$ cat src/rtl/gb_pe_feeder_pkg.sv
// Shared encodings for the global-buffer to PE-FIFO feeder.
// The FSM states and the filter/ifmap phase select live here.
package gb_pe_feeder_pkg;

    typedef enum logic [1:0] {
        ST_IDLE  = 2'd0,
        ST_ISSUE = 2'd1,
        ST_WRITE = 2'd2,
        ST_DONE  = 2'd3
    } state_t;

    typedef enum logic {
        PH_FILTER = 1'b0,
        PH_IFMAP  = 1'b1
    } phase_t;

endpackage

$ cat src/rtl/gb_pe_feeder_if.sv
// Bus between the feeder, the global buffer read port and the per-PE FIFO banks.
interface gb_pe_feeder_if #(
    parameter int N          = 3,
    parameter int DATA_WIDTH = 16,
    parameter int ADDR_WIDTH = 8
);
    logic [ADDR_WIDTH-1:0] gb_raddr;
    logic [DATA_WIDTH-1:0] gb_dout;
    logic [N-1:0]          ready_filter;
    logic [N-1:0]          ready_ifmap;
    logic [DATA_WIDTH-1:0] fifo_din;
    logic [N-1:0]          wen_filter;
    logic [N-1:0]          wen_ifmap;

    modport master (
        output gb_raddr, fifo_din, wen_filter, wen_ifmap,
        input  gb_dout, ready_filter, ready_ifmap
    );

    modport slave (
        input  gb_raddr, fifo_din, wen_filter, wen_ifmap,
        output gb_dout, ready_filter, ready_ifmap
    );
endinterface

$ cat src/rtl/gb_pe_feeder_onehot_dec.sv
// PE index to one-hot write enable, steered onto the filter or ifmap bank.
// Out-of-range indices decode to all-zero so no stray write can occur.
module onehot_dec
    import gb_pe_feeder_pkg::*;
#(
    parameter int N       = 3,
    parameter int N_WIDTH = 2
) (
    input  logic [N_WIDTH-1:0] idx,
    input  logic               en,
    input  phase_t             phase,
    output logic [N-1:0]       oh_filter,
    output logic [N-1:0]       oh_ifmap
);

    // Decode the index into exactly one bank's enable vector
    always_comb begin
        oh_filter = '0;
        oh_ifmap  = '0;
        for (int i = 0; i < N; i++) begin
            if (en && (idx == N_WIDTH'(i))) begin
                if (phase == PH_IFMAP) begin
                    oh_ifmap[i] = 1'b1;
                end else begin
                    oh_filter[i] = 1'b1;
                end
            end else begin
                oh_filter[i] = oh_filter[i];
            end
        end
    end

endmodule

$ cat src/rtl/gb_pe_feeder.sv
// Streams filter then ifmap words for PE 0..N-1 from the global buffer into the
// per-PE FIFOs, alternating read-issue and write cycles (1 word per 2 cycles).
module gb_pe_feeder
    import gb_pe_feeder_pkg::*;
#(
    parameter int N          = 3,
    parameter int N_WIDTH    = 2,
    parameter int DATA_WIDTH = 16,
    parameter int ADDR_WIDTH = 8,
    parameter int LEN_WIDTH  = 8
) (
    input  logic                  clk,
    input  logic                  rst,
    input  logic                  start,
    input  logic [ADDR_WIDTH-1:0] filter_base,
    input  logic [ADDR_WIDTH-1:0] ifmap_base,
    input  logic [LEN_WIDTH-1:0]  filter_len,
    input  logic [LEN_WIDTH-1:0]  ifmap_len,
    gb_pe_feeder_if.master        bus,
    output logic                  busy,
    output logic                  done
);

    state_t                state_r, next_state_s;
    phase_t                phase_r;
    logic [N_WIDTH-1:0]    pe_r;
    logic [LEN_WIDTH-1:0]  cnt_r;
    logic [LEN_WIDTH-1:0]  flen_r, ilen_r;
    logic [ADDR_WIDTH-1:0] cur_addr_r;
    // f_acc_r / i_acc_r hold the base address of the current (or next) PE's block
    logic [ADDR_WIDTH-1:0] f_acc_r, i_acc_r;
    logic [ADDR_WIDTH-1:0] addr_inc_s;
    logic [LEN_WIDTH-1:0]  cur_len_s;
    logic                  last_word_s, last_pe_s, ready_sel_s, finish_s;
    logic [N-1:0]          oh_filter_s, oh_ifmap_s;
    logic [N-1:0]          wen_filter_r, wen_ifmap_r;
    logic                  busy_r, done_r;

    assign addr_inc_s  = cur_addr_r + ADDR_WIDTH'(1);
    assign cur_len_s   = (phase_r == PH_IFMAP) ? ilen_r : flen_r;
    assign last_word_s = (cnt_r == (cur_len_s - LEN_WIDTH'(1)));
    assign last_pe_s   = (pe_r == N_WIDTH'(N - 1));
    // Transfer ends after the last PE's ifmap phase, or its filter phase when ifmap is empty
    assign finish_s    = last_word_s && last_pe_s &&
                         ((phase_r == PH_IFMAP) || (ilen_r == LEN_WIDTH'(0)));

    // Pick the ready bit of the FIFO targeted by the current PE and phase
    always_comb begin
        ready_sel_s = 1'b0;
        for (int i = 0; i < N; i++) begin
            if (pe_r == N_WIDTH'(i)) begin
                ready_sel_s = (phase_r == PH_IFMAP) ? bus.ready_ifmap[i] : bus.ready_filter[i];
            end else begin
                ready_sel_s = ready_sel_s;
            end
        end
    end

    // State register
    always_ff @(posedge clk or posedge rst) begin
        if (rst) begin
            state_r <= ST_IDLE;
        end else begin
            state_r <= next_state_s;
        end
    end

    // Next-state selection
    always_comb begin
        next_state_s = state_r;
        case (state_r)
            ST_IDLE: begin
                if (start) begin
                    next_state_s = ((filter_len == LEN_WIDTH'(0)) && (ifmap_len == LEN_WIDTH'(0)))
                                   ? ST_DONE : ST_ISSUE;
                end else begin
                    next_state_s = ST_IDLE;
                end
            end
            ST_ISSUE: begin
                if (ready_sel_s) begin
                    next_state_s = ST_WRITE;
                end else begin
                    next_state_s = ST_ISSUE;
                end
            end
            ST_WRITE: begin
                if (finish_s) begin
                    next_state_s = ST_DONE;
                end else begin
                    next_state_s = ST_ISSUE;
                end
            end
            ST_DONE:  next_state_s = ST_IDLE;
            default:  next_state_s = ST_IDLE;
        endcase
    end

    // Counters and address accumulators; empty phases are skipped by look-ahead
    always_ff @(posedge clk or posedge rst) begin
        if (rst) begin
            phase_r    <= PH_FILTER;
            pe_r       <= '0;
            cnt_r      <= '0;
            flen_r     <= '0;
            ilen_r     <= '0;
            cur_addr_r <= '0;
            f_acc_r    <= '0;
            i_acc_r    <= '0;
        end else begin
            case (state_r)
                ST_IDLE: begin
                    if (start) begin
                        flen_r  <= filter_len;
                        ilen_r  <= ifmap_len;
                        f_acc_r <= filter_base;
                        i_acc_r <= ifmap_base;
                        pe_r    <= '0;
                        cnt_r   <= '0;
                        if (filter_len != LEN_WIDTH'(0)) begin
                            phase_r    <= PH_FILTER;
                            cur_addr_r <= filter_base;
                        end else begin
                            phase_r    <= PH_IFMAP;
                            cur_addr_r <= ifmap_base;
                        end
                    end
                end
                ST_WRITE: begin
                    if (!last_word_s) begin
                        cnt_r      <= cnt_r + LEN_WIDTH'(1);
                        cur_addr_r <= addr_inc_s;
                    end else begin
                        cnt_r <= '0;
                        if (phase_r == PH_FILTER) begin
                            f_acc_r <= addr_inc_s;
                            if (ilen_r != LEN_WIDTH'(0)) begin
                                phase_r    <= PH_IFMAP;
                                cur_addr_r <= i_acc_r;
                            end else begin
                                pe_r       <= pe_r + N_WIDTH'(1);
                                cur_addr_r <= addr_inc_s;
                            end
                        end else begin
                            i_acc_r <= addr_inc_s;
                            pe_r    <= pe_r + N_WIDTH'(1);
                            if (flen_r != LEN_WIDTH'(0)) begin
                                phase_r    <= PH_FILTER;
                                cur_addr_r <= f_acc_r;
                            end else begin
                                cur_addr_r <= addr_inc_s;
                            end
                        end
                    end
                end
                default: begin
                    cnt_r <= cnt_r;
                end
            endcase
        end
    end

    onehot_dec #(.N(N), .N_WIDTH(N_WIDTH)) u_dec (
        .idx       (pe_r),
        .en        (next_state_s == ST_WRITE),
        .phase     (phase_r),
        .oh_filter (oh_filter_s),
        .oh_ifmap  (oh_ifmap_s)
    );

    // Output registers, loaded from the state about to be entered
    always_ff @(posedge clk or posedge rst) begin
        if (rst) begin
            wen_filter_r <= '0;
            wen_ifmap_r  <= '0;
            busy_r       <= 1'b0;
            done_r       <= 1'b0;
        end else begin
            wen_filter_r <= oh_filter_s;
            wen_ifmap_r  <= oh_ifmap_s;
            busy_r       <= (next_state_s != ST_IDLE);
            done_r       <= (next_state_s == ST_DONE);
        end
    end

    assign bus.gb_raddr   = cur_addr_r;
    assign bus.fifo_din   = bus.gb_dout;
    assign bus.wen_filter = wen_filter_r;
    assign bus.wen_ifmap  = wen_ifmap_r;
    assign busy           = busy_r;
    assign done           = done_r;

endmodule

$ cat src/flat_wrapper.sv
// flat-port wrapper written by rule: the top's interface ports become plain ports
module gb_pe_feeder_flat import gb_pe_feeder_pkg::*;
#(
    parameter int N          = 3,
    parameter int N_WIDTH    = 2,
    parameter int DATA_WIDTH = 16,
    parameter int ADDR_WIDTH = 8,
    parameter int LEN_WIDTH  = 8
)
  (clk, rst, start, filter_base, ifmap_base, filter_len, ifmap_len, busy, done, bus_gb_raddr, bus_fifo_din, bus_wen_filter, bus_wen_ifmap, bus_gb_dout, bus_ready_filter, bus_ready_ifmap);
  gb_pe_feeder_if #(.N(N), .DATA_WIDTH(DATA_WIDTH), .ADDR_WIDTH(ADDR_WIDTH)) bus_i ();
  input  logic clk;
  input  logic rst;
  input  logic start;
  input  logic [ADDR_WIDTH-1:0] filter_base;
  input  logic [ADDR_WIDTH-1:0] ifmap_base;
  input  logic [LEN_WIDTH-1:0] filter_len;
  input  logic [LEN_WIDTH-1:0] ifmap_len;
  output logic busy;
  output logic done;
  output wire logic [$bits(bus_i.gb_raddr)-1:0] bus_gb_raddr;
  output wire logic [$bits(bus_i.fifo_din)-1:0] bus_fifo_din;
  output wire logic [$bits(bus_i.wen_filter)-1:0] bus_wen_filter;
  output wire logic [$bits(bus_i.wen_ifmap)-1:0] bus_wen_ifmap;
  input wire logic [$bits(bus_i.gb_dout)-1:0] bus_gb_dout;
  input wire logic [$bits(bus_i.ready_filter)-1:0] bus_ready_filter;
  input wire logic [$bits(bus_i.ready_ifmap)-1:0] bus_ready_ifmap;
  assign bus_gb_raddr = bus_i.gb_raddr;
  assign bus_fifo_din = bus_i.fifo_din;
  assign bus_wen_filter = bus_i.wen_filter;
  assign bus_wen_ifmap = bus_i.wen_ifmap;
  assign bus_i.gb_dout = bus_gb_dout;
  assign bus_i.ready_filter = bus_ready_filter;
  assign bus_i.ready_ifmap = bus_ready_ifmap;
  gb_pe_feeder #(.N(N), .N_WIDTH(N_WIDTH), .DATA_WIDTH(DATA_WIDTH), .ADDR_WIDTH(ADDR_WIDTH), .LEN_WIDTH(LEN_WIDTH)) u_core (.clk(clk), .rst(rst), .start(start), .filter_base(filter_base), .ifmap_base(ifmap_base), .filter_len(filter_len), .ifmap_len(ifmap_len), .bus(bus_i), .busy(busy), .done(done));
endmodule
$ cat config.mk
export PLATFORM = asap7
export DESIGN_NAME = gb_pe_feeder_flat
export DESIGN_NICKNAME = d
export VERILOG_FILES = /design/src/rtl/gb_pe_feeder_pkg.sv /design/src/rtl/gb_pe_feeder_if.sv /design/src/rtl/gb_pe_feeder_onehot_dec.sv /design/src/rtl/gb_pe_feeder.sv /design/src/flat_wrapper.sv
export SDC_FILE = /design/constraint.sdc
export NUM_CORES = 1
export LEC_CHECK = 0
export BUFFER_PORTS_ARGS = -buffer_cell BUFx2_ASAP7_75t_R
export CAP_MARGIN = 20
export CORE_ASPECT_RATIO = 1.2
export CORE_MARGIN = 0.5
export CORE_UTILIZATION = 39
export CORNER = TC
export DETAILED_ROUTE_END_ITERATION = 7
export REMOVE_ABC_BUFFERS = 1
export SLEW_MARGIN = 40
export SYNTH_ARGS = -nofsm -noshare
export SYNTH_HDL_FRONTEND = slang
export SYNTH_SLANG_ARGS = --single-unit
$ cat constraint.sdc
# times in ps, capacitances in fF
create_clock -name clk -period 950 [get_ports clk]
set_input_delay 47.5 -clock clk [delete_from_list [all_inputs] [get_ports clk]]
set_output_delay 47.5 -clock clk [all_outputs]
set_load 1 [all_outputs]
[Word-level counts from Yosys, hierarchy flattened]
Cells that the tools add are included.
Operators by class
  equality and inequality tests: 13
  $add $sub $neg: 4
  reductions and logical operators: 23
  multiplexer cells: 50
Operators by type and width (number)
  8-bit two-way mux: 15
  8-bit case mux with 2 select lines: 4
  8-bit zero test: 3
  8-bit nonzero test: 3
  1-bit two-way mux: 20
  8-bit by 1-bit adder with 8-bit output, second input constant: 2
  2-bit two-way mux: 8
  4-bit AND reduction: 3
  2-bit == test, second input constant: 5
  8-bit == test: 1
  2-bit case mux with 4 select lines: 1
  8-bit by 1-bit subtractor with 8-bit output, second input constant: 1
  1-bit logical AND: 6
  2-bit by 1-bit == test with 1-bit output, second input constant: 2
  2-bit zero test: 2
  2-bit by 1-bit != test with 1-bit output, second input constant: 2
  2-bit != test, second input constant: 2
  2-bit case mux with 2 select lines: 1
  2-bit AND reduction: 2
  2-bit nonzero test: 2
  3-bit by 2-bit != test with 1-bit output, second input constant: 1
  3-bit AND reduction: 1
  2-bit by 1-bit adder with 2-bit output, second input constant: 1
  1-bit case mux with 2 select lines: 1
  1-bit logical OR: 1
Storage, ports and cells
  output and inout bits: 32
  bits in registers: 61
  logic and storage cells: 103

[Logic depth before layout (Yosys ltp)]
Gate-level depths: netlist of run 1.
  depth after elaboration: 10
  depth in mapped cells: 10

[Modules after synthesis]
Synthesis of run 1 repeated with hierarchy kept, for this count alone.
Unflattened totals
  cells, all modules: 443
  area total of the unflattened synthesis: 60.828 um^2
By module, submodules not included
  gb_pe_feeder: cells an instance 433, area each 59.895 um^2, seq. area each 23.124 um^2, instances 1
  onehot_dec: cells an instance 10, area each 0.933 um^2, seq. area each 0.000 um^2, instances 1

[Worst setup path after synthesis of run 1]
Ideal clock, no wire load.
  path kind: reg-to-reg
  start: register u_core.phase_r
  end: register u_core.cur_addr_r[2], in the netlist u_core.bus.gb_raddr[2]
  clock period less this slack: 369.5 ps
  library setup time: 18.8 ps
  arrival: 350.8 ps
  path slack: 580.5 ps
  stages on the path, launching flop included: 10
  path through: DFFASRHQNx1 AND2x2 AO21x1 XNOR2x2 AND4x1 OA31x2 AND3x2 BUFx4f AND3x1 OA22x2
Between the ends
  word-level cells in the longest chain between the ends: 5
Ends and longest elaborated chain
  start: declaration: RTL line gb_pe_feeder.sv:25  | phase_t phase_r;
  start signal: assignment: RTL line gb_pe_feeder.sv:102  | phase_r <= PH_FILTER;
  start signal: assignment: RTL line gb_pe_feeder.sv:121  | phase_r <= PH_FILTER;
  start signal: assignment: RTL line gb_pe_feeder.sv:124  | phase_r <= PH_IFMAP;
  8-bit two-way mux: RTL line gb_pe_feeder.sv:40  | assign cur_len_s = (phase_r == PH_IFMAP) ? ilen_r : flen_r;
  8-bit by 1-bit subtractor with 8-bit output: RTL line gb_pe_feeder.sv:41  | assign last_word_s = (cnt_r == (cur_len_s - LEN_WIDTH'(1)));
  8-bit == test: RTL line gb_pe_feeder.sv:41
  8-bit two-way mux (*): RTL line gb_pe_feeder.sv:130  | if (!last_word_s) begin
  8-bit case mux with 2 select lines (*): RTL line gb_pe_feeder.sv:111  | case (state_r)
  end signal: assignment: RTL line gb_pe_feeder.sv:122  | cur_addr_r <= filter_base;
  end signal: assignment: RTL line gb_pe_feeder.sv:132  | cur_addr_r <= addr_inc_s;
  end signal: assignment: RTL line gb_pe_feeder.sv:139  | cur_addr_r <= i_acc_r;
  end: declaration: RTL line gb_pe_feeder.sv:29  | logic [ADDR_WIDTH-1:0] cur_addr_r;
Every way passes the cells marked *; elsewhere a longest branch is shown, timed or not.
A chain may end at the register's enable or synchronous reset.

[Worst setup path in the final report of run 1]
  start: register u_core.phase_r
  end: register u_core.f_acc_r[6]
Between the ends
  word-level cells in the longest chain between the ends: 5
Ends and longest elaborated chain
  8-bit two-way mux: RTL line gb_pe_feeder.sv:40
  8-bit by 1-bit subtractor with 8-bit output: RTL line gb_pe_feeder.sv:41
  8-bit == test: RTL line gb_pe_feeder.sv:41
  2-bit by 1-bit != test with 1-bit output (no source line)
  4-bit AND reduction (no source line) (*)
  end signal: assignment: RTL line gb_pe_feeder.sv:116  | f_acc_r <= filter_base;
  end signal: assignment: RTL line gb_pe_feeder.sv:136  | f_acc_r <= addr_inc_s;
  end: declaration: RTL line gb_pe_feeder.sv:31  | logic [ADDR_WIDTH-1:0] f_acc_r, i_acc_r;
Marked as above.

==> flow_summary.toml, run 1 <==
[route]
drtIter0Drc = 105
ant_nets = 0
vias = 4563
drcViolationCount = 0
vias_per_cell = 6.81
wl_m3_um = 647
wirelength_mm = 1.32
wl_per_cell_um = 1.96
wl_m2_um = 498
wl_m4_um = 124
firstDrtPassIters = 4

[timing]
setup_viol = 0
report.final.slew_viol_count = 0
tns_ps = 0
period_needed_ps = 488
tightest_slew_ps = 178
fmax_mhz = 2050
clock_skew_ps = 3.94
grt_setup_unrepaired = "no"
fin_crit_sh = 0.514
relSlewSlack = 0.445
final-hold-violation-count = 0

[floorplanning]
die_h_um = 14.8
die_area_um2 = 184
num_rows = 50
dieWidth_um = 12.5
start_util = 0.400
ios = 89
coreArea_um2 = 154

[global_route]
grt_max_degree = 62
track_usage = 0.0904
first_global_vias = 4241
grt-ovfl-total = 0
grt_pass1_wl_mm = 2.06

[critical_path]
critPathMaxStageDelay_ps = 78
cp_max_fo = 22
critPathRequiredTime_ps = 994
cp_cell_sequence = "BUFx4f, BUFx6f, AND2x2, AO21x1, XNOR2x2, AND4x1, OA31x2, AND3x2, AND3x1, OA22x2"
crit_path_top_delay_cell = "DFFASRHQNx1"
start_kind = "flop"
critPathKind = "flop to flop"
critPathArrivalTime_ps = 532
worstSetupEndpointType = "flop"

[clock_tree]
cts_root_buf = "BUFx4"
htree_levels = 3
insertion_delay_ps = 62
postCtsSetupRepairBufs = 0
clk_pin_slew_ps = 21
cts-buffers-inserted = 9
clock_path_buffers = 2
cts_tree = "done"
clock-sinks = 61

[status]
status = "finished clean"

[logic_synthesis]
synthCells = 467
synth_cell_types = 39
post-synth-top-area-cell = "DFFASRHQNx1"
synth_area_um2 = 61.6
synth_top_area_frac = 0.376
ys_ff_latch = 61
synth_area_leaders = "DFFASRHQNx1, AO21x1, NAND2x1"
yosys_warnings = 1
synth-seq-area-share = 0.376
synth.avg_cell_area_um2 = 0.132

[placed_design]
io_buffer_count = 56
hpwlAfterDp_um = 955
gp_congestion = 0.556

[cells_and_area]
nets = 623
drive_above_1_share = 0.326
fill_cells = 797
regArea_um2 = 23.1
layout_common_cells = "DFFASRHQNx1, TIEHIx1, BUFx2"
antennaDiodeCount = 0
fin_util = 0.463
multi_input_area_um2 = 33.3
area_delta_synth_final_pct = 15.8

[flow_run]
drv_cap = 0

[power_and_ir_drop]
power_per_cell_area_nw_per_um2 = 6140
vdd_drop_max_v = 0.00138
p_leak_nw = 49.3

[worst_hold_path]
hold_class = "input pin to flop"
[cells in the mapped netlist, drive strengths merged]
cell type and number:
AO21 57, BUF 36, OA222 2, XOR2 1, AO221 7, AND3 24, XNOR2 13, NAND3 2
TIEHI 1, NAND2 40, OR2 6, AND4 12, OAI22 3, DFFASRHQN 61, AOI211 2, NOR3 2
AO31 1, AND5 2, OA211 7, OA21 27, OAI21 12, OA31 4, AO32 2, OR4 7
OA22 12, INV 51, AND2 31, NOR2 16, OR3 16, AOI21 10
[state kept, by name, indices dropped and copies added (netlist names), 3 cells and up]
register               count
u_core.f_acc_r             8
u_core.bus.wen_ifmap       3
u_core.bus.wen_filter      3
u_core.ilen_r              8
u_core.bus.gb_raddr        8
u_core.i_acc_r             8
u_core.cnt_r               8
u_core.flen_r              8
[logic make-up after synthesis]
| logic type | after synthesis | share of synthesized area |
|---|---|---|
| AND/OR/NAND/NOR | 158 | 0.236 |
| AO/OA/AOI/OAI | 146 | 0.267 |
| buffers and inverters | 87 | 0.0831 |
| flip-flops | 61 | 0.376 |
| XOR/XNOR | 14 | 0.0377 |
| other | 1 | 0.000711 |
[worst max-delay path, delay by kind of cell, from the launching register on]
| kind | cells | cell delay [ps] |
|---|---|---|
| xor+xnor | 1 | 38 |
| buf+inv | 2 | 62 |
| compound gates | 3 | 94 |
| flops | 1 | 78 |
| simple gates | 4 | 185 |
[timing repair]
item | in CTS | in global routing
resized for setup | 0 | 0
endpoints found under the hold margin | 0 | 2
hold buffers | 0 | 1
[power by group]
part,total (mW),switching [mW],leakage (nW),internal [mW]
clock,0.0586,0.0263,2.13,0.0323
combinational,0.234,0.119,36.7,0.115
sequential,0.145,0.0320,10.5,0.113
total,0.438,0.178,49.3,0.260
[path summary, 6_finish.rpt]
kind / start / to / slack, ps / cells after the start
min reg2reg: u_core.i_acc_r[0] / u_core.i_acc_r[0] / 72 / 2
max in group asynchronous: rst / u_core.i_acc_r[1] / 869 / 5
max reg2reg: u_core.phase_r / u_core.f_acc_r[6] / 462 / 10
max: u_core.phase_r / u_core.f_acc_r[6] / 462 / 10
min: ifmap_len[1] / u_core.ilen_r[1] / 8 / 2
min in group asynchronous: rst / u_core.cnt_r[5] / 20 / 4
[area by class of cell]
| class | count | share of cell area |
|---|---|---|
| multi-input combinational | 318 | 0.467 |
| sequential | 61 | 0.324 |
| timing repair buffer | 64 | 0.0747 |
| tap | 100 | 0.0409 |
| tie | 61 | 0.0374 |
| inverter | 51 | 0.0317 |
| clock buffer | 15 | 0.0241 |
[metrics by stage]
stage	cell area [um^2]	cells	worst slack, ps	hold WS [ps]	total power [mW]
final	71.3	670	462	7.83	0.438
after global routing	71.3	670	455	2.74	0.455
after floorplan	61.3	491	478	58.2	0.339
after CTS	70.3	665	416	7.42	0.435
after global placement	68.6	650	424	71.5	0.374
after detailed placement	68.6	650	418	71.9	0.377
[routing by layer]
| layer | vias to the layer above | track usage |
|---|---|---|
| M1 | 1733 | - |
| M2 | 2512 | 0.202 |
| M3 | 244 | 0.185 |
| M4 | 56 | 0.0257 |
| M5 | 14 | 0.0239 |
| M6 | 4 | 0.00735 |
| M7 | - | 0 |
(Power assumes the default switching activity.)
==> run 2: changes to the inputs <==
--- a/config.mk
+++ b/config.mk
@@ -5,6 +5,7 @@
 export SDC_FILE = /design/constraint.sdc
 export NUM_CORES = 1
 export LEC_CHECK = 0
+export ABC_AREA = 1
 export BUFFER_PORTS_ARGS = -buffer_cell BUFx2_ASAP7_75t_R
 export CAP_MARGIN = 20
 export CORE_ASPECT_RATIO = 1.2
==> constraint.sdc (replaced) <==
# times in ps, capacitances in fF
create_clock -name clk -period 490 [get_ports clk]
set_input_delay 24.5 -clock clk [delete_from_list [all_inputs] [get_ports clk]]
set_output_delay 24.5 -clock clk [all_outputs]
set_load 1 [all_outputs]
==> run 2 against run 1 <==
Compared with the run above: sequential power grew 82%; synthesized area grew 11%; register-to-register slack lost 440 ps; count of clock-buffer cells in the layout shrank 5; die area grew 11%; critical path type unchanged; largest power group unchanged.
==> flow_summary.toml, run 2 <==
[placed_design]
gp_congestion = 0.527
io_buffer_count = 56
hpwlAfterDp_mm = 1.11
place_ws_ps = 23.7

[cells_and_area]
antennaDiodeCount = 0
fin_util = 0.466
layout_common_cells = "BUFx2, INVx1, AO21x1"
drive_above_1_share = 0.281
fill_cells = 931
nets = 729
area_delta_synth_final_pct = 17.0
layout_commonest_cell = "BUFx2"

[route]
ant_nets = 0
drtIter0Drc = 114
drcViolationCount = 0
vias = 5057
wirelength_mm = 1.50
vias_per_cell = 6.46
firstDrtPassIters = 4
wl_per_cell_um = 1.91

[timing]
fin_crit_sh = 0.959
final-hold-violation-count = 0
setup_viol = 0
tns_ps = 0
period_needed_ps = 470
tightest_slew_ps = 144
hold_ws_ps = 7.59
timing.final.ws_setup_ps = 19.9
report.final.slew_viol_count = 0
fmax_mhz = 2130
grt_setup_unrepaired = "no"
relSlewSlack = 0.550
clock_skew_ps = 3.93

[worst_hold_path]
min_to = "u_core.f_acc_r[5]"
min-delay-start = "filter_base[5]"
hold_class = "input pin to flop"
whs_path_depth = 4

[critical_path]
critPathArrivalTime_ps = 515
critPathMaxStageDelay_ps = 68
critPathRequiredTime_ps = 535
crit_path_top_delay_cell = "DFFASRHQNx1"
crit_start = "u_core.phase_r"
ff2ff_path_depth = 12
critPathKind = "flop to flop"
r2r-start = "u_core.phase_r"
cp.buffers_inverters = 2
cp_cell_sequence = "BUFx6f, NAND2x1, OAI21x1, NAND3x2, XOR2x2, XOR2x1, NOR2x1, NAND3x2, BUFx3, NOR2x1, OAI21x1, AOI21x1"
worstSetupEndpointType = "flop"
start_kind = "flop"
r2r_setup_slack_ps = 20
cp_max_fo = 26
crit_family = "simple AND/OR/NAND/NOR gates"
r2r_end = "u_core.bus.gb_raddr[6]"

[logic_synthesis]
synth.avg_cell_area_um2 = 0.127
synth_top_area_frac = 0.337
synthCells = 540
post-synth-top-area-cell = "DFFASRHQNx1"
synth-seq-area-share = 0.337
synthMostInstantiatedCell = "INVx1"
synth_area_um2 = 68.6
synthSimpleGateAreaFrac = 0.277
synth_compound_area_frac = 0.247
netlist_top_cells_count = "INVx1, AO21x1, DFFASRHQNx1, NOR2x1, OAI21x1"
yosys_warnings = 1
yosys.area_share.adder = 0
ys_ff_latch = 61
synth_area_leaders = "DFFASRHQNx1, AO21x1, OAI21x1"
post_synth_xor_area_fraction = 0.0425
async_reset_ff_frac = 1.00
synth_comb_area_leader = "simple AND/OR/NAND/NOR gates"
synth_cell_types = 32
synthFlopType = "DFFASRHQNx1"

[status]
status = "finished clean"

[clock_tree]
cts_root_buf = "BUFx4"
insertion_delay_ps = 63
clock_path_buffers = 2
cts_resized = 0
clock-sinks = 61
htree_levels = 3
clk_pin_slew_ps = 24
cts-buffers-inserted = 9
cts_tree = "done"

[power_and_ir_drop]
power_mw = 1.05
vdd_drop_max_v = 0.00262
p_leak_nw = 54.0
power_per_cell_area_nw_per_um2 = 13100

[floorplanning]
die_h_um = 15.5
coreArea_um2 = 172
dieWidth_um = 13.1
ios = 89
start_util = 0.398
die_area_um2 = 203
num_rows = 53

[global_route]
track_usage = 0.0938
grt-ovfl-total = 0
grt_pass1_wl_mm = 2.40
first_global_vias = 4991
grt_max_degree = 42

[flow_run]
drv_cap = 0
==> run 2: report_power, final <==
| part | internal (mW) | switching (mW) |
|---|---|---|
| clock | 0.0480 | 0.0633 |
| sequential | 0.214 | 0.0505 |
| combinational | 0.265 | 0.407 |
| total | 0.527 | 0.521 |
==> run 2: worst max-delay path by stage <==
stage | end | slack (ps) | cells past startpoint
after floorplan | u_core.f_acc_r[0] | -133 | 12
after global placement | u_core.bus.gb_raddr[7] | 35 | 12
after detailed placement | u_core.bus.gb_raddr[4] | 24 | 12
after CTS | u_core.bus.gb_raddr[7] | 27 | 12
after global routing | u_core.bus.gb_raddr[7] | 1 | 12
final | u_core.bus.gb_raddr[6] | 20 | 12
==> run 2: through the flow <==
| stage | instances | area (um^2) |
|---|---|---|
| after floorplan | 560 | 67.9 |
| after global placement | 733 | 76.1 |
| after detailed placement | 733 | 76.1 |
| after CTS | 783 | 80.3 |
| after global routing | 783 | 80.3 |
| final | 783 | 80.3 |
==> run 2: per-layer routing <==
metal  GRT usage  wire length (um)  up-vias
M7             0                 0        -
M2         0.196               512     2774
M4        0.0224               111       61
M6       0.00595                11        0
M1             -                 -     1951
M5        0.0201                41       16
M3         0.210               818      255
==> run 2: what timing repair did <==
item                                    4_1_cts  5_1_grt
endpoints found under the hold margin        37        0
hold buffers                                 34        0
endpoints found under the setup margin        0        0
setup buffers                                 0        0
==> run 2: cells by family (layout without fill, tap and decap cells) <==
group | after synthesis | in the layout
AOI/OAI and AO/OA | 160 | 160
DFF | 61 | 61
other | 1 | 61
and+or+nand+nor | 185 | 185
buffers and inverters | 115 | 192
xor gates and xnor gates | 18 | 18
==> run 2: area by class of cell <==
type | instances | area [um^2] | share of cell area
multi-input combinational | 363 | 38.8 | 0.484
timing repair buffer | 101 | 7.58 | 0.0944
clock inverter | 6 | 0.554 | 0.00690
sequential | 61 | 23.1 | 0.288
inverter | 75 | 3.31 | 0.0412
tap | 106 | 3.09 | 0.0385
clock buffer | 10 | 1.12 | 0.0140
tie | 61 | 2.67 | 0.0332
==> run 2: worst reg2reg max path, stage by stage (launching register included) <==
cell,delay [ps]
DFFASRHQNx1,68
BUFx6f,35
NAND2x1,37
OAI21x1,30
NAND3x2,36
XOR2x2,39
XOR2x1,27
NOR2x1,21
NAND3x2,22
BUFx3,39
NOR2x1,56
OAI21x1,27
AOI21x1,16
==> run 3: changes to the inputs <==
--- a/config.mk
+++ b/config.mk
@@ -5,7 +5,6 @@
 export SDC_FILE = /design/constraint.sdc
 export NUM_CORES = 1
 export LEC_CHECK = 0
-export ABC_AREA = 1
 export BUFFER_PORTS_ARGS = -buffer_cell BUFx2_ASAP7_75t_R
 export CAP_MARGIN = 20
 export CORE_ASPECT_RATIO = 1.2
==> run 3 against run 2 <==
Compared with the run above: core utilization grew 1.1 points; register-to-register slack better by 35 ps; clock skew is 0.17 ps higher; first-iteration DRC count increased by 9.6%; cell count down 9.7%; flip-flop and latch count did not move; worst hold slack got worse by 5.0 ps; die area fell by 9.5%; routed wire length shrank 8.7%; worst setup slack better by 35 ps; sequential power up 6%.
==> flow_summary.toml, run 3 (synthesis results as in run 1) <==
[floorplanning]
die_area_um2 = 184
coreArea_um2 = 154
start_util = 0.400
ios = 89
num_rows = 50
dieWidth_um = 12.5
die_h_um = 14.8

[power_and_ir_drop]
p_leak_nw = 50.8
power_per_cell_area_nw_per_um2 = 11500
vdd_drop_max_v = 0.00244
power_uw = 845

[cells_and_area]
area_delta_synth_final_pct = 19.1
antennaDiodeCount = 0
drive_above_1_share = 0.367
layout_commonest_cell = "BUFx2"
post-route-cell-area_um2 = 73.3
layout_common_cells = "BUFx2, DFFASRHQNx1, TIEHIx1"
nets = 659

[global_route]
grt_max_degree = 43
first_global_vias = 4398
grt-ovfl-total = 0
track_usage = 0.0947
grt_pass1_wl_mm = 2.17

[worst_hold_path]
hold_class = "input pin to flop"
min_to = "u_core.f_acc_r[2]"
whs_path_depth = 3
min-delay-start = "filter_base[2]"

[timing]
grt_setup_unrepaired = "no"
period_needed_ps = 435
fmax_mhz = 2300
relSlewSlack = 0.452
clock_skew_ps = 4.10
final-hold-violation-count = 0
tightest_slew_ps = 175
fin_crit_sh = 0.888
tns_ps = 0
setup_viol = 0
hold_ws_ps = 2.63
report.final.slew_viol_count = 0

[placed_design]
gp_congestion = 0.587
placed_area_um2 = 68.8
io_buffer_count = 56
hpwlAfterDp_um = 974

[clock_tree]
cts-buffers-inserted = 9
cts_tree = "done"
clk_pin_slew_ps = 23
htree_levels = 3
insertion_delay_ps = 63
clock_path_buffers = 2
clock-sinks = 61
postCtsSetupRepairBufs = 0
cts_root_buf = "BUFx4"

[critical_path]
critPathRequiredTime_ps = 535
critPathArrivalTime_ps = 480
r2r-start = "u_core.phase_r"
cp_max_fo = 15
worstSetupEndpointType = "flop"
r2r_setup_slack_ps = 55
r2r_end = "u_core.bus.gb_raddr[5]"
critPathKind = "flop to flop"
ff2ff_path_depth = 10
start_kind = "flop"

[route]
drcViolationCount = 0
vias = 4740
drtIter0Drc = 125
firstDrtPassIters = 4
vias_per_cell = 6.70
wirelength_mm = 1.37
ant_nets = 0
wl_per_cell_um = 1.93

[status]
status = "finished clean"

[flow_run]
drv_cap = 0
run 3: cell count changes in the layout (fill, tap and decap cells not counted), sizes merged, moves of 17 or more:
cell / previous run / this run
OAI21: 44 / 12
INV: 81 / 57
XOR2: 18 / 1
NAND3: 22 / 2
NOR2: 56 / 16
run 3: layer usage:
metal	routed length (um)	track usage
M7	0	0
M6	10	0.00735
M5	35	0.0212
M4	130	0.0287
M3	677	0.195
M2	510	0.213
run 3: what timing repair did:
action                                 in CTS  in global routing
endpoints found under the hold margin      36                  5
resized for setup                           0                  0
hold buffers                               33                  5
run 3: cell type report:
type,count,area (um^2)
Timing Repair Buffer,100,7.38
Clock inverter,6,0.554
Tie cell,61,2.67
Fill cell,790,80.5
Multi-Input combinational cell,318,33.3
Inverter,51,2.26
Tap cell,100,2.92
Clock buffer,10,1.12
Sequential cell,61,23.1
run 3: power by group:
group / internal (mW) / switching, mW / leakage [nW]
Combinational: 0.223 / 0.234 / 38.2
Clock: 0.0478 / 0.0615 / 2.05
Sequential: 0.218 / 0.0613 / 10.5
Total: 0.489 / 0.356 / 50.8
run 3: critical path, stage by stage, from the launching register on:
cell and delay (ps):
DFFASRHQNx1 72, BUFx3 34, AND2x2 24, AO21x1 29, XNOR2x2 37, AND4x1 35, OA31x2 35, AND3x2 44
BUFx3 42, AND3x1 35, OA31x2 27
run 3: worst max path at each step:
stage                     slack [ps]  depth (start not counted)                     end      startpoint
after global routing              43                         10  u_core.bus.gb_raddr[5]  u_core.phase_r
after global placement            69                         10  u_core.bus.gb_raddr[7]  u_core.phase_r
after CTS                         57                         10  u_core.bus.gb_raddr[5]  u_core.phase_r
after floorplan                   18                          8       u_core.f_acc_r[0]  u_core.phase_r
after detailed placement          61                         10  u_core.bus.gb_raddr[5]  u_core.phase_r
final                             55                         10  u_core.bus.gb_raddr[5]  u_core.phase_r
run 3: through the flow:
stage | std cells | utilization | setup slack [ps]
final | 707 | 0.476 | 54.9
after global routing | 707 | 0.476 | 43.4
after CTS | 702 | 0.474 | 56.9
after detailed placement | 653 | 0.448 | 61.1
after global placement | 653 | 0.448 | 68.8
after floorplan | 491 | - | 18.4
